[config.mk]
export PLATFORM = ihp-sg13g2
export DESIGN_NAME = snake_direction_ctrl
export DESIGN_NICKNAME = d
export VERILOG_FILES = /design/src/rtl/snake_pkg.sv /design/src/rtl/rise_edge_detect.sv /design/src/rtl/snake_direction_ctrl.sv
export SDC_FILE = /design/constraint.sdc
export NUM_CORES = 1
export LEC_CHECK = 0
export ABC_CLOCK_PERIOD_IN_PS = 1520
export BUFFER_PORTS_ARGS = -buffer_cell sg13g2_buf_2
export CAP_MARGIN = 10
export CORE_AREA = 20 20 83 86
export CTS_BUF_LIST = sg13g2_buf_4 sg13g2_buf_8
export CTS_CLUSTER_SIZE = 5
export DETAILED_ROUTE_END_ITERATION = 16
export DIE_AREA = 0 0 103 106
export PLACE_DENSITY = 0.62
export SYNTH_ARGS = -nofsm -noshare
export SYNTH_HDL_FRONTEND = slang
export SYNTH_SLANG_ARGS = --single-unit
export TNS_END_PERCENT = 50
[constraint.sdc]
create_clock -name clk -period 1.52 [get_ports clk]
set_input_delay 0.228 -clock clk [delete_from_list [all_inputs] [get_ports clk]]
set_output_delay 0.228 -clock clk [all_outputs]
set_load 0.02 [all_outputs]
[src/rtl/snake_pkg.sv]
// Direction encoding shared by the direction controller, game engine and renderer.
// Headings are 2-bit; the reverse of a heading is the heading with bit 1 flipped.
package snake_pkg;

  typedef logic [1:0] dir_t;

  localparam dir_t DIR_UP    = 2'd0;
  localparam dir_t DIR_RIGHT = 2'd1;
  localparam dir_t DIR_DOWN  = 2'd2;
  localparam dir_t DIR_LEFT  = 2'd3;

  function automatic dir_t opposite(input dir_t dir);
    return dir ^ 2'b10;
  endfunction

endpackage

[src/rtl/rise_edge_detect.sv]
// Rising-edge detector: pulse is combinational in the cycle the input rises.
// The previous-level flop resets to 1 so a level held through reset never fires.
module rise_edge_detect (
  input  logic clk,
  input  logic reset,
  input  logic in,
  output logic pulse
);

  logic prev_q;

  always_ff @(posedge clk or negedge reset) begin
    if (!reset) prev_q <= 1'b1;
    else        prev_q <= in;
  end

  assign pulse = in & ~prev_q;

endmodule

[src/rtl/snake_direction_ctrl.sv]
// Snake heading controller: edge-detects buttons, filters no-op/reversal turns, buffers up to 2 turns.
// Push visible next cycle; a tick pops one turn into direction next cycle; a full queue drops and pulses.
module snake_direction_ctrl
  import snake_pkg::*;
#(
  parameter dir_t RESET_DIR = DIR_RIGHT,
  parameter int   QDEPTH    = 2
) (
  input  logic       clk,
  input  logic       reset,
  input  logic       btn_up,
  input  logic       btn_down,
  input  logic       btn_left,
  input  logic       btn_right,
  input  logic       game_tick,
  input  logic       restart,
  output dir_t       direction,
  output logic       turn_pulse,
  output logic [1:0] queue_count,
  output logic       drop_pulse
);

  localparam logic [1:0] QFULL = 2'(QDEPTH);

  logic press_up, press_down, press_left, press_right;

  rise_edge_detect u_up    (.clk(clk), .reset(reset), .in(btn_up),    .pulse(press_up));
  rise_edge_detect u_down  (.clk(clk), .reset(reset), .in(btn_down),  .pulse(press_down));
  rise_edge_detect u_left  (.clk(clk), .reset(reset), .in(btn_left),  .pulse(press_left));
  rise_edge_detect u_right (.clk(clk), .reset(reset), .in(btn_right), .pulse(press_right));

  dir_t       dir_q, dir_d;
  dir_t [1:0] q_q, q_d;
  logic       head_q, head_d;
  logic [1:0] count_q, count_d;
  logic       turn_q, turn_d;
  logic       drop_q, drop_d;

  logic req_vld, turn_vld, pop, push, drop;
  dir_t req_dir, ref_dir;
  logic tail_idx, wr_idx;

  always_comb begin
    req_vld = 1'b1;
    req_dir = DIR_UP;
    if (press_up)         req_dir = DIR_UP;
    else if (press_down)  req_dir = DIR_DOWN;
    else if (press_left)  req_dir = DIR_LEFT;
    else if (press_right) req_dir = DIR_RIGHT;
    else                  req_vld = 1'b0;
  end

  // Last queued entry sits at head+count-1; the next free slot at head+count.
  // With a full queue and a pop, the free slot is the head being popped.
  assign tail_idx = head_q ^ (count_q == QFULL);
  assign wr_idx   = head_q ^ count_q[0];
  assign ref_dir  = (count_q != 2'd0) ? q_q[tail_idx] : dir_q;

  assign turn_vld = req_vld && (req_dir != ref_dir) && (req_dir != opposite(ref_dir));
  assign pop      = game_tick && (count_q != 2'd0);
  assign push     = turn_vld && ((count_q != QFULL) || pop);
  assign drop     = turn_vld && (count_q == QFULL) && !pop;

  always_comb begin
    dir_d   = dir_q;
    q_d     = q_q;
    head_d  = head_q;
    count_d = count_q;
    turn_d  = 1'b0;
    drop_d  = 1'b0;
    if (restart) begin
      dir_d   = RESET_DIR;
      head_d  = 1'b0;
      count_d = 2'd0;
    end else begin
      if (pop) begin
        dir_d  = q_q[head_q];
        turn_d = (q_q[head_q] != dir_q);
        head_d = ~head_q;
      end
      if (push) q_d[wr_idx] = req_dir;
      count_d = count_q + {1'b0, push} - {1'b0, pop};
      drop_d  = drop;
    end
  end

  always_ff @(posedge clk or negedge reset) begin
    if (!reset) begin
      dir_q   <= RESET_DIR;
      q_q     <= {RESET_DIR, RESET_DIR};
      head_q  <= 1'b0;
      count_q <= 2'd0;
      turn_q  <= 1'b0;
      drop_q  <= 1'b0;
    end else begin
      dir_q   <= dir_d;
      q_q     <= q_d;
      head_q  <= head_d;
      count_q <= count_d;
      turn_q  <= turn_d;
      drop_q  <= drop_d;
    end
  end

  assign direction   = dir_q;
  assign turn_pulse  = turn_q;
  assign queue_count = count_q;
  assign drop_pulse  = drop_q;

endmodule

* Word level (Yosys, flattened, before mapping) *
Index checks and enable logic that the tools add are counted.

word-level totals
  bits in registers = 15
  output and inout bits = 6
  word-level logic and storage cells = 71
  input bits = 8

operators by class
  muxes and demuxes = 24
  $lt $le $gt $ge = 4
  bitwise operators = 13
  add/subtract/negate cells = 2
  reduce and logical (&&, ||, !) cells = 12
  eq/ne operators = 5

operators with widths
  cell                                                                   number
  2-bit 2-to-1 mux                                                       12
  1-bit 2-to-1 mux                                                       10
  1-bit logical AND                                                      7
  1-bit inverter                                                         7
  1-bit by 2-bit < comparator with 1-bit output (second input constant)  3
  2-bit inequality test                                                  3
  1-bit bitwise AND                                                      4
  4-bit bitwise mux                                                      1
  2-bit nonzero test                                                     2
  2-bit by 1-bit adder with 2-bit output                                 1
  2-bit demux with 1-bit select                                          1
  2-bit equality test (second input constant)                            1
  2-bit inequality test (second input constant)                          1
  2-bit AND reduction                                                    1
  2-bit by 1-bit subtractor with 2-bit output                            1
  1-bit XOR                                                              2
  1-bit >= comparator (second input constant)                            1
  1-bit zero test                                                        1
  1-bit logical OR                                                       1

* Depth between registers and ports, before layout *
Gate-level depths: netlist of the first run.

  word-level depth = 13
  mapped depth = 7
  gate-level depth less buffers = 5

* By module *
From an unflattened synthesis of the first run, not the netlist that was laid out.

second synthesis, totals
  cell total of the unflattened synthesis = 92
  area, all modules = 1,507.8 um2

modules (own cells, without submodules)
  module                cells each  area each (um2)  seq. area each (um2)  instances
  snake_direction_ctrl  80          1,253.8          538.9                 1
  rise_edge_detect      3           63.5             49.0                  4

* Worst setup path after synthesis of the first run *
No wires, ideal clock.

  kind = register -> register
  from = reg count_q[0] (netlist: queue_count[0])
  to = reg q_q[2] in the netlist's numbering
  arrival time = 1,256 ps
  path slack = 142 ps
  stages on the path, launching flop included = 7
  path buffers = 1
  required time = 1,398 ps
  cells stage by stage = dfrbpq_1 -> buf_2 -> nor3_1 -> a221oi_1 -> nand3_1 -> a221oi_1 -> mux2_1

on the way
  cells in the longest elaborated chain, start to end = 10
  elaborated cells between the ends (all ways) = 23
  those cells by class = 2 x order compare; 4 x eq/ne; 6 x mux; 3 x bitwise; 8 x reduce/logical

ends and longest elaborated chain
  what                                                        line                        RTL
  from (decl)                                                 snake_direction_ctrl.sv:35  logic [1:0] count_q, count_d;
  from (signal assigned)                                      snake_direction_ctrl.sv:99  count_q <= count_d;
  2-bit equality test                                         snake_direction_ctrl.sv:55  assign tail_idx = head_q ^ (count_q == QFULL);
  1-bit XOR                                                   snake_direction_ctrl.sv:55
  2-bit 2-to-1 mux (implied by the code) (2 in series)        snake_direction_ctrl.sv:57  assign ref_dir = (count_q != 2'd0) ? q_q[tail_idx] : dir_q;
  2-bit 2-to-1 mux                                            snake_direction_ctrl.sv:57
  2-bit inequality test or 1-bit inverter (tied branches)     n/a
  1-bit logical AND or 2-bit inequality test (tied branches)  snake_direction_ctrl.sv:59  assign turn_vld = req_vld && (req_dir != ref_dir) && (req_dir != opposite(ref_dir));
  1-bit logical AND                                           snake_direction_ctrl.sv:59
  1-bit logical AND                                           snake_direction_ctrl.sv:61  assign push = turn_vld && ((count_q != QFULL) || pop);
  2-bit AND reduction (no source line)                        n/a
  to (signal assigned)                                        snake_direction_ctrl.sv:90  q_q <= {RESET_DIR, RESET_DIR};
  to (signal assigned)                                        snake_direction_ctrl.sv:97  q_q <= q_d;
  to (decl)                                                   snake_direction_ctrl.sv:33  dir_t [1:0] q_q, q_d;

Parallel ways exist; a longest one is shown, timed or not. The select of a mux whose other input is x is not followed.
A chain may end at the register's enable or synchronous reset.

* Final worst setup path of the first run *
  from = reg count_q[1] (netlist: queue_count[1])
  to = reg q_q[2] in the netlist's numbering

on the way
  cells in the longest elaborated chain, start to end = 10
  elaborated cells between the ends (all ways) = 16
  those cells by class = 4 x eq/ne; 3 x mux; 2 x bitwise; 7 x reduce/logical

ends and longest elaborated chain
  what                                                        line
  2-bit equality test                                         snake_direction_ctrl.sv:55
  1-bit XOR                                                   snake_direction_ctrl.sv:55
  2-bit 2-to-1 mux (implied by the code) (2 in series)        snake_direction_ctrl.sv:57
  2-bit 2-to-1 mux                                            snake_direction_ctrl.sv:57
  2-bit inequality test or 1-bit inverter (tied branches)     n/a
  1-bit logical AND or 2-bit inequality test (tied branches)  snake_direction_ctrl.sv:59
  1-bit logical AND                                           snake_direction_ctrl.sv:59
  1-bit logical AND *                                         snake_direction_ctrl.sv:61
  2-bit AND reduction (no source line) *                      n/a

Mark *: on every way between the ends. The rest lies on a longest branch, timed or not. The select of a mux whose other input is x is not followed.

==> impl_metrics.toml, run 1 <==
[outcome]
run_status = "finished, final reports clean"

[synth]
synth.yosys.seq_area_share_pct = 47.7
yosys_most_used_dff = "sg13g2_dfrbpq_1"
netlist-cell-type-count = 24
mappedNetlistArea_sq_um = 1540
instance_count_of_the_mapped_netlist = 92
yosys_warnings = 1
synth_fp_nets = 100
syn_area_per_cell_sq_um = 16.7
postSynthRegisterBits = 15

[critical_path]
slowest_delay_ns = 0.25
reg2reg_slack_ns = 0.17
worstReg2RegEnd = "q_q[2]$_DFFE_PN1P_"
cell_depth_of_the_worst_flop_to_flop_path = 6
critPathMaxFanout = 8
endpoint_class_of_the_critical_path = "register"
critical_path_arrival_ns = 1.42
crit_top_cell = "sg13g2_a221oi_1"
cell_chain_of_the_critical_path = "nor2b_1 > a221oi_1 > buf_1 > a21o_1 > a221oi_1 > mux2_1"
worst-endpoint-required_ns = 1.58
r2r-start = "queue_count[1]$_DFF_PN0_"
critical_path.startpoint = "queue_count[1]$_DFF_PN0_"
critPathTopFamily = "compound AO/OA/AOI/OAI gates"
timing.setup.critical_path_class = "reg2reg"
cp.buffers_inverters = 1
worst_setup_path_start_kind = "register"
slowest_stage = "sg13g2_dfrbpq_1"

[global_route]
global_route_wire_length_before_repair_um = 4270
grt_start_max_net_pins = 9
total_grt_overflow = 0
grt_antenna_before_repair = 0
first_global_vias = 644
globalRouteTotalUtil_pct = 3.70

[power_and_ir_drop]
switching_power_share_of_the_total_pct = 21.8
intPower_uw = 869
power.share.combinational_pct = 20.8
power_frac_seq_pct = 60.4
worst_ir_drop_vdd_uv = 5000
power_density_nw_per_um2 = 649
power.leakage_nw = 134
clkPwrFrac_pct = 18.8
total_switching_power_uw = 243

[timing]
setup_tns_ns = 0
fin_skew_ns = 0.00187
unrepaired_setup_endpoints_after_global_routing = "no"
finalCritPeriodShare_pct = 89.0
timing.max_slew.rel_slack_pct = 90.8
timing.final.crit_period_ns = 1.35
setup_viol = 0
tightest_slew_ns = 0.230
final-max-slew-violation-count = 0
finalHoldViolCount = 0
timing.final.ws_setup_ns = 0.167
max_freq_mhz = 739
pins_over_their_fanout_limit = 0

[clocking]
cts_hold_buf = 0
cts_tree = "done"
number_of_buffers_created_by_cts = 5
max-clock-path-buffers = 2
clk_pin_slew_worst_paths_ns = 0.03
clock-root-buffer = "sg13g2_buf_4"
cts_sinks = 15
clock_latency_ns = 0.18
htree_levels = 2

[placed_design]
post-place-cells = 105
io_buffers = 13
gp_routability_congestion = 0.483
dp_worst_setup_slack_ns = 0.177
detailed_place_hpwl_um = 2020

[finish]
combined_area_of_the_multi_input_logic_cells_sq_um = 680
layout.area.seq_sq_um = 737
syn2layout_area_growth_pct = 11.2
final.fill_count = 240
utilization_pct = 45.4
post_route_cells_drive_above_1_share_pct = 16.8
antenna_cells = 0
nNetsFinal = 122
layout.cells.non_filler = 113

[route]
drc = 0
route.detailed.wl_per_inst_um = 23.1
route.final.wire_length_um = 2610
drt_first_iter_violations = 59
antenna_violating_nets_post_route = 0
average_vias_per_placed_instance = 5.80
drt_pass1_iterations = 2
dr_total_vias = 655

[die]
die_y_um = 106
core-area_sq_um = 3770
chipWidth_um = 103
floorplan.initialDensity_pct = 40.8
floorplan.tapcells = 0
io_pins = 14
placement_rows = 16
floorplan.die_area_sq_um = 10900

[min_path]
hold-path-cell-count = 2
min_path_type = "in2reg"
min_from = "btn_right"
end_point_of_the_most_critical_hold_path = "u_right.prev_q$_DFF_PN1_"

[job]
maxCapViolCount = 0
[worst max path at each step]
stage	to	cells past startpoint	slack, ns
after floorplan	q_q[2]$_DFFE_PN1P_	6	0.14
after global placement	q_q[0]$_DFFE_PN1P_	7	0.20
after detailed placement	q_q[1]$_DFFE_PN0P_	6	0.18
after CTS	q_q[0]$_DFFE_PN1P_	6	0.16
after global routing	q_q[3]$_DFFE_PN0P_	6	0.02
final	q_q[2]$_DFFE_PN1P_	6	0.17
[routing by layer]
layer | share of wire (%) | routed length [um] | track usage [%]
Metal2 | 57 | 1490 | 10.2
Metal3 | 41 | 1070 | 5.33
Metal4 | 2.2 | 57 | 0
Metal5 | 0 | 0 | 0
[sequential cells by signal, indices dropped and copies added, names as in the netlist]
name and flops:
q_q 4, drop_pulse 1, u_left.prev_q 1, turn_pulse 1
head_q 1, u_down.prev_q 1, direction 2, u_right.prev_q 1
u_up.prev_q 1, queue_count 2
[kinds of logic after synthesis]
group,after synthesis,share of synthesized area [%]
xor gates and xnor gates,4,3.77
buffers and inverters,14,8.13
and+or+nand+nor,38,22.0
muxes,6,7.07
AOI/OAI and AO/OA,15,11.3
DFF,15,47.7
[cell usage in the layout (no fill, tap or decap)]
cell type / count
sg13g2_a221oi_1: 4
sg13g2_nand2b_1: 3
sg13g2_xor2_1: 3
sg13g2_or4_1: 1
sg13g2_buf_1: 7
sg13g2_mux2_1: 6
sg13g2_nand3b_1: 2
sg13g2_nor2_1: 10
sg13g2_or3_1: 1
sg13g2_nand3_1: 2
sg13g2_inv_1: 10
sg13g2_and4_1: 1
sg13g2_and2_1: 2
sg13g2_xnor2_1: 1
sg13g2_buf_4: 5
sg13g2_a21o_1: 3
sg13g2_nor3_1: 6
sg13g2_nand2_1: 6
sg13g2_a21oi_1: 5
sg13g2_nand4_1: 1
sg13g2_dfrbpq_2: 1
sg13g2_a22oi_1: 3
sg13g2_dfrbpq_1: 14
sg13g2_buf_2: 13
sg13g2_nor2b_1: 3
[Yosys cell counts (all sizes together), types with 2 or more instances]
master	instances	share of area [%]
buf	5	4.9
nand3b	2	1.6
a22oi	3	2.1
a221oi	4	3.8
nand2b	3	1.8
nor2b	3	1.8
nor2	10	4.7
nand2	6	2.8
inv	9	3.2
dfrbpq	15	48
a21oi	5	2.9
xor2	3	2.8
and2	2	1.2
a21o	3	2.5
mux2	6	7.1
nand3	2	1.2
nor3	6	3.5
[stage by stage]
| step | total power [mW] | hold WS (ns) | area [sq um] |
|---|---|---|---|
| CTS | 1.11 | 0.159 | 1700 |
| global placement | 0.897 | 0.306 | 1620 |
| floorplan | 0.852 | 0.279 | 1540 |
| finish | 1.11 | 0.164 | 1710 |
| detailed placement | 0.900 | 0.310 | 1620 |
| global route | 1.17 | 0.155 | 1710 |
[cell type report]
| type | instances | share of cell area, % |
|---|---|---|
| timing repair buffer | 20 | 9.85 |
| multi-input combinational | 63 | 39.7 |
| clock buffer | 5 | 4.24 |
| clock inverter | 1 | 0.318 |
| sequential | 15 | 43.0 |
| inverter | 9 | 2.86 |
[power by group through the flow]
| stage | registers, mW | clock network, mW | logic, mW |
|---|---|---|---|
| finish | 0.671 | 0.209 | 0.231 |
| global route | 0.680 | 0.238 | 0.256 |
| CTS | 0.672 | 0.217 | 0.225 |
| detailed placement | 0.676 | 0 | 0.224 |
| global placement | 0.675 | 0 | 0.222 |
| floorplan | 0.663 | 0 | 0.190 |
[worst register-to-register path, stage by stage (launching register included)]
cell             delay (ns)
sg13g2_dfrbpq_1        0.25
sg13g2_nor2b_1         0.14
sg13g2_a221oi_1        0.13
sg13g2_buf_1           0.10
sg13g2_a21o_1          0.18
sg13g2_a221oi_1        0.24
sg13g2_mux2_1          0.20
[repair_timing]
| item | 4_1_cts | 5_1_grt |
|---|---|---|
| setup buffers | 0 | 2 |
| resized for setup | 0 | 1 |
| setup endpoints to repair | 0 | 2 |
(Power assumes the default switching activity.)
==> inputs of run 2 (changes only) <==
- PLACE_DENSITY: 0.62 -> 0.64
==> impl_metrics.toml, run 2 (synthesis gave the netlist of run 1 again) <==
[finish]
syn2layout_area_growth_pct = 10.5
final_design_area_no_fill_sq_um = 1700
nNetsFinal = 120
layout_commonest_cell = "sg13g2_dfrbpq_1"
post_route_cells_drive_above_1_share_pct = 17.1
utilization_pct = 45.1
most_frequent_cells_in_the_layout = "15 x sg13g2_dfrbpq_1, 13 x sg13g2_buf_2, 10 x sg13g2_inv_1, 10 x sg13g2_nor2_1"
registers.top_by_ff_count = "q_q"
final.fill_count = 228
largest_register_ff_count = 4
antenna_cells = 0

[clocking]
post-cts-setup-buffers = 0
number_of_buffers_created_by_cts = 5
clock-root-buffer = "sg13g2_buf_4"
clk_pin_slew_worst_paths_ns = 0.04
max-clock-path-buffers = 2
cts_tree = "done"
cts_hold_buf = 0
cts_sinks = 15
htree_levels = 2
clock_latency_ns = 0.18
cts.repair.resized = 0

[timing]
max_freq_mhz = 730
unrepaired_setup_endpoints_after_global_routing = "no"
tightest_slew_ns = 0.258
timing.final.crit_period_ns = 1.37
setup_tns_ns = 0
pins_over_their_fanout_limit = 0
final-max-slew-violation-count = 0
setup_viol = 0
timing.max_slew.rel_slack_pct = 89.7
finalCritPeriodShare_pct = 90.2
fin_skew_ns = 0.00387
finalHoldViolCount = 0

[critical_path]
critPathTopFamily = "compound AO/OA/AOI/OAI gates"
slowest_stage = "sg13g2_dfrbpq_1"
worst-endpoint-required_ns = 1.58
critical_path_arrival_ns = 1.43
cell_chain_of_the_critical_path = "nor2b_1 > a221oi_1 > a21o_1 > a221oi_1 > mux2_1"
critPathMaxFanout = 8
worst_setup_path_start_kind = "register"
crit_top_cell = "sg13g2_a221oi_1"
slowest_delay_ns = 0.27
endpoint_class_of_the_critical_path = "register"
cp.buffers_inverters = 0
timing.setup.critical_path_class = "reg2reg"

[route]
dr_total_vias = 694
route.detailed.wl_per_inst_um = 22.7
antenna_violating_nets_post_route = 0
route.final.wire_length_um = 2520
drt_first_iter_violations = 72
drt_pass1_iterations = 4
average_vias_per_placed_instance = 6.25
drc = 0

[power_and_ir_drop]
total_switching_power_uw = 241
power.leakage_nw = 137
switching_power_share_of_the_total_pct = 21.8
power.share.combinational_pct = 20.4
worst_ir_drop_vdd_uv = 1200
intPower_uw = 864
clkPwrFrac_pct = 19.3
power_density_nw_per_um2 = 649
power_frac_seq_pct = 60.3
finalPower_mw = 1.11

[die]
floorplan.die_area_sq_um = 10900
chipWidth_um = 103
floorplan.tapcells = 0
io_pins = 14
die_y_um = 106
placement_rows = 16
floorplan.initialDensity_pct = 40.8
core-area_sq_um = 3770

[global_route]
global_route.usage.metal3_pct = 5.00
grt_use_metal2_pct = 10.1
grt_start_max_net_pins = 9
global_route_wire_length_before_repair_um = 4110
grt_antenna_before_repair = 0
grt_metal4_use_pct = 0
top_usage_layer = "Metal2"
globalRouteTotalUtil_pct = 3.57
total_grt_overflow = 0
first_global_vias = 650

[outcome]
run_status = "finished, final reports clean"

[placed_design]
gp_routability_congestion = 0.485
detailed_place_hpwl_um = 1980
place_area_sq_um = 1620
io_buffers = 13

[job]
maxCapViolCount = 0

[min_path]
min_path_type = "in2reg"
[run 2: cell types whose count changed in the layout (fill, tap and decap cells not counted)]
cell and change:
sg13g2_a21oi_1 -1, sg13g2_a21oi_2 +1, sg13g2_buf_1 -2, sg13g2_dfrbpq_1 +1, sg13g2_dfrbpq_2 -1
[run 2: power by group through the flow]
stage          clock [mW]  sequential (mW)  combinational, mW
3_5_place_dp            0            0.673              0.224
3_3_place_gp            0            0.671              0.223
4_1_cts             0.218            0.667              0.225
6_report            0.213            0.666              0.225
5_1_grt             0.237            0.674              0.248
2_1_floorplan           0            0.663              0.190
[run 2: through the flow]
step	cells	hold slack [ns]	setup slack (ns)
finish	111	0.164	0.149
global route	111	0.159	0.0309
CTS	111	0.163	0.118
detailed placement	105	0.305	0.133
global placement	105	0.302	0.193
floorplan	92	0.279	0.142
[run 2: layer usage]
layer | up-vias | wire length (um)
Metal5 | - | 0
Metal4 | 0 | 48
Metal3 | 13 | 1050
Metal2 | 313 | 1430
Metal1 | 368 | -
[run 2: worst paths after layout]
kind	startpoint	endpoint	slack, ns	cells after the start
max in group asynchronous	reset	q_q[3]$_DFFE_PN0P_	0.93	2
worst min register to register	direction[0]$_DFFE_PN1P_	direction[0]$_DFFE_PN1P_	0.31	2
worst max register to register	queue_count[1]$_DFF_PN0_	q_q[3]$_DFFE_PN0P_	0.15	5
min in group asynchronous	reset	queue_count[1]$_DFF_PN0_	0.31	1
worst max-delay path	queue_count[1]$_DFF_PN0_	q_q[3]$_DFFE_PN0P_	0.15	5
worst min-delay path	btn_right	u_right.prev_q$_DFF_PN1_	0.16	2
[run 2: cell type report]
class,count,area (sq um),share of cell area [%]
sequential,15,735,43.2
multi-input combinational,63,686,40.3
clock buffer,5,72.6,4.26
clock inverter,1,5.44,0.320
inverter,9,49.0,2.88
timing repair buffer,18,154,9.06
==> inputs of run 3 (changes only) <==
- ABC_CLOCK_PERIOD_IN_PS: 1520 -> 1250
- CAP_MARGIN: 10 -> 25
- PLACE_DENSITY: 0.64 -> 0.67
- REMOVE_ABC_BUFFERS: unset -> 1
- clock period: 1.52 -> 1.25 ns (I/O delays scaled with it)
==> impl_metrics.toml, run 3 (synthesis gave the netlist of run 1 again) <==
[outcome]
run_status = "finished, final reports clean"

[finish]
utilization_pct = 46.7
registers.top_by_ff_count = "q_q"
nNetsFinal = 127
final.fill_count = 233
largest_register_ff_count = 4
layout_commonest_cell = "sg13g2_buf_2"
layout.cells.non_filler = 118
antenna_cells = 0
most_frequent_cells_in_the_layout = "17 x sg13g2_buf_2, 12 x sg13g2_dfrbpq_1, 10 x sg13g2_inv_1, 10 x sg13g2_nor2_1, 8 x sg13g2_buf_1"
post_route_cells_drive_above_1_share_pct = 22.0
final_design_area_no_fill_sq_um = 1760
syn2layout_area_growth_pct = 14.5

[timing]
finalHoldViolCount = 0
pins_over_their_fanout_limit = 0
setup_tns_ns = 0
max_freq_mhz = 828
unrepaired_setup_endpoints_after_global_routing = "yes"
tightest_slew_ns = 0.178
final-max-slew-violation-count = 0
finalCritPeriodShare_pct = 96.6
fin_skew_ns = 0.00427
timing.max_slew.rel_slack_pct = 92.9
timing.final.crit_period_ns = 1.21
setup_viol = 0

[route]
antenna_violating_nets_post_route = 0
route.final.wire_length_um = 2680
drt_pass1_iterations = 4
dr_total_vias = 709
drt_first_iter_violations = 46
route.detailed.wl_per_inst_um = 22.7
average_vias_per_placed_instance = 6.01
drc = 0

[critical_path]
critical_path_arrival_ns = 1.28
endpoint_class_of_the_critical_path = "register"
worst-endpoint-required_ns = 1.32
critPathMaxFanout = 4
cell_depth_of_the_worst_flop_to_flop_path = 7
worst_setup_path_start_kind = "register"
timing.setup.critical_path_class = "reg2reg"

[clocking]
htree_levels = 2
number_of_buffers_created_by_cts = 5
max-clock-path-buffers = 2
cts_tree = "done"
clock_latency_ns = 0.18
clk_pin_slew_worst_paths_ns = 0.04
cts_sinks = 15
clock-root-buffer = "sg13g2_buf_4"

[global_route]
grt_use_metal2_pct = 9.98
first_global_vias = 726
global_route.usage.metal3_pct = 5.76
grt_start_max_net_pins = 9
grt_antenna_before_repair = 0
total_grt_overflow = 0
grt_metal4_use_pct = 0
top_usage_layer = "Metal2"
globalRouteTotalUtil_pct = 3.78
global_route_wire_length_before_repair_um = 4400

[die]
core-area_sq_um = 3770
io_pins = 14
floorplan.die_area_sq_um = 10900
floorplan.initialDensity_pct = 40.8
chipWidth_um = 103
floorplan.tapcells = 0
die_y_um = 106
placement_rows = 16

[min_path]
min_path_type = "in2reg"
hold-path-cell-count = 2

[power_and_ir_drop]
worst_ir_drop_vdd_uv = 4860
finalPower_mw = 1.37
power_density_nw_per_um2 = 779
power.leakage_nw = 133

[placed_design]
gp_routability_congestion = 0.501
io_buffers = 13
post-place-cells = 110
detailed_place_hpwl_um = 2030
place_area_sq_um = 1660

[job]
maxCapViolCount = 0
run 3: what timing repair did:
item / CTS / global route
pin swaps: 2 / 3
gates cloned: 0 / 0
endpoints found under the setup margin: 3 / 7
gates resized for setup: 2 / 3
setup buffers: 2 / 0
endpoints found under the hold margin: 0 / 0
hold buffers: 0 / 0
run 3: power by group:
part           switching, mW  total (mW)  internal [mW]
clock network          0.116       0.265          0.149
registers             0.0458       0.811          0.765
logic                  0.144       0.298          0.154
total                  0.306        1.37           1.07
run 3: per-stage QoR:
stage                     hold WS [ns]  setup slack, ns
after floorplan                  0.238           -0.153
after global placement           0.308           0.0627
after detailed placement         0.310          -0.0424
after CTS                        0.116          0.00711
after global routing             0.117          -0.0926
final                            0.117           0.0421
run 3: cell type report:
type,count,area (sq um),share of cell area (%)
inverters,9,49.0,2.78
multi-input cells,63,684,38.8
repair buffers,25,212,12.0
clock inverters,1,5.44,0.309
flip-flops and latches,15,740,42.0
clock buffers,5,72.6,4.12
run 3: worst paths after layout:
kind / start / end / slack (ns)
worst min-delay path: btn_right / u_right.prev_q$_DFF_PN1_ / 0.12
min in group asynchronous: reset / u_right.prev_q$_DFF_PN1_ / 0.25
worst max-delay path: queue_count[1]$_DFF_PN0_ / q_q[3]$_DFFE_PN0P_ / 0.04
worst max register to register: queue_count[1]$_DFF_PN0_ / q_q[3]$_DFFE_PN0P_ / 0.04
max in group asynchronous: reset / direction[1]$_DFFE_PN0P_ / 0.79
worst min register to register: direction[0]$_DFFE_PN1P_ / direction[0]$_DFFE_PN1P_ / 0.32
run 3: worst max-delay path, cell delays in order, from the launching register on:
cell and delay (ns):
sg13g2_dfrbpq_2 0.21, sg13g2_nor2b_2 0.12, sg13g2_a221oi_1 0.11, sg13g2_buf_2 0.11, sg13g2_a21o_1 0.13, sg13g2_a221oi_1 0.14
sg13g2_buf_2 0.12, sg13g2_mux2_1 0.16
run 3: per-layer routing:
metal,up-vias,wire length [um],part of all wire [%]
Metal5,-,0,0
Metal4,0,21,0.78
Metal3,6,1140,43
Metal2,323,1520,57
Metal1,380,-,-
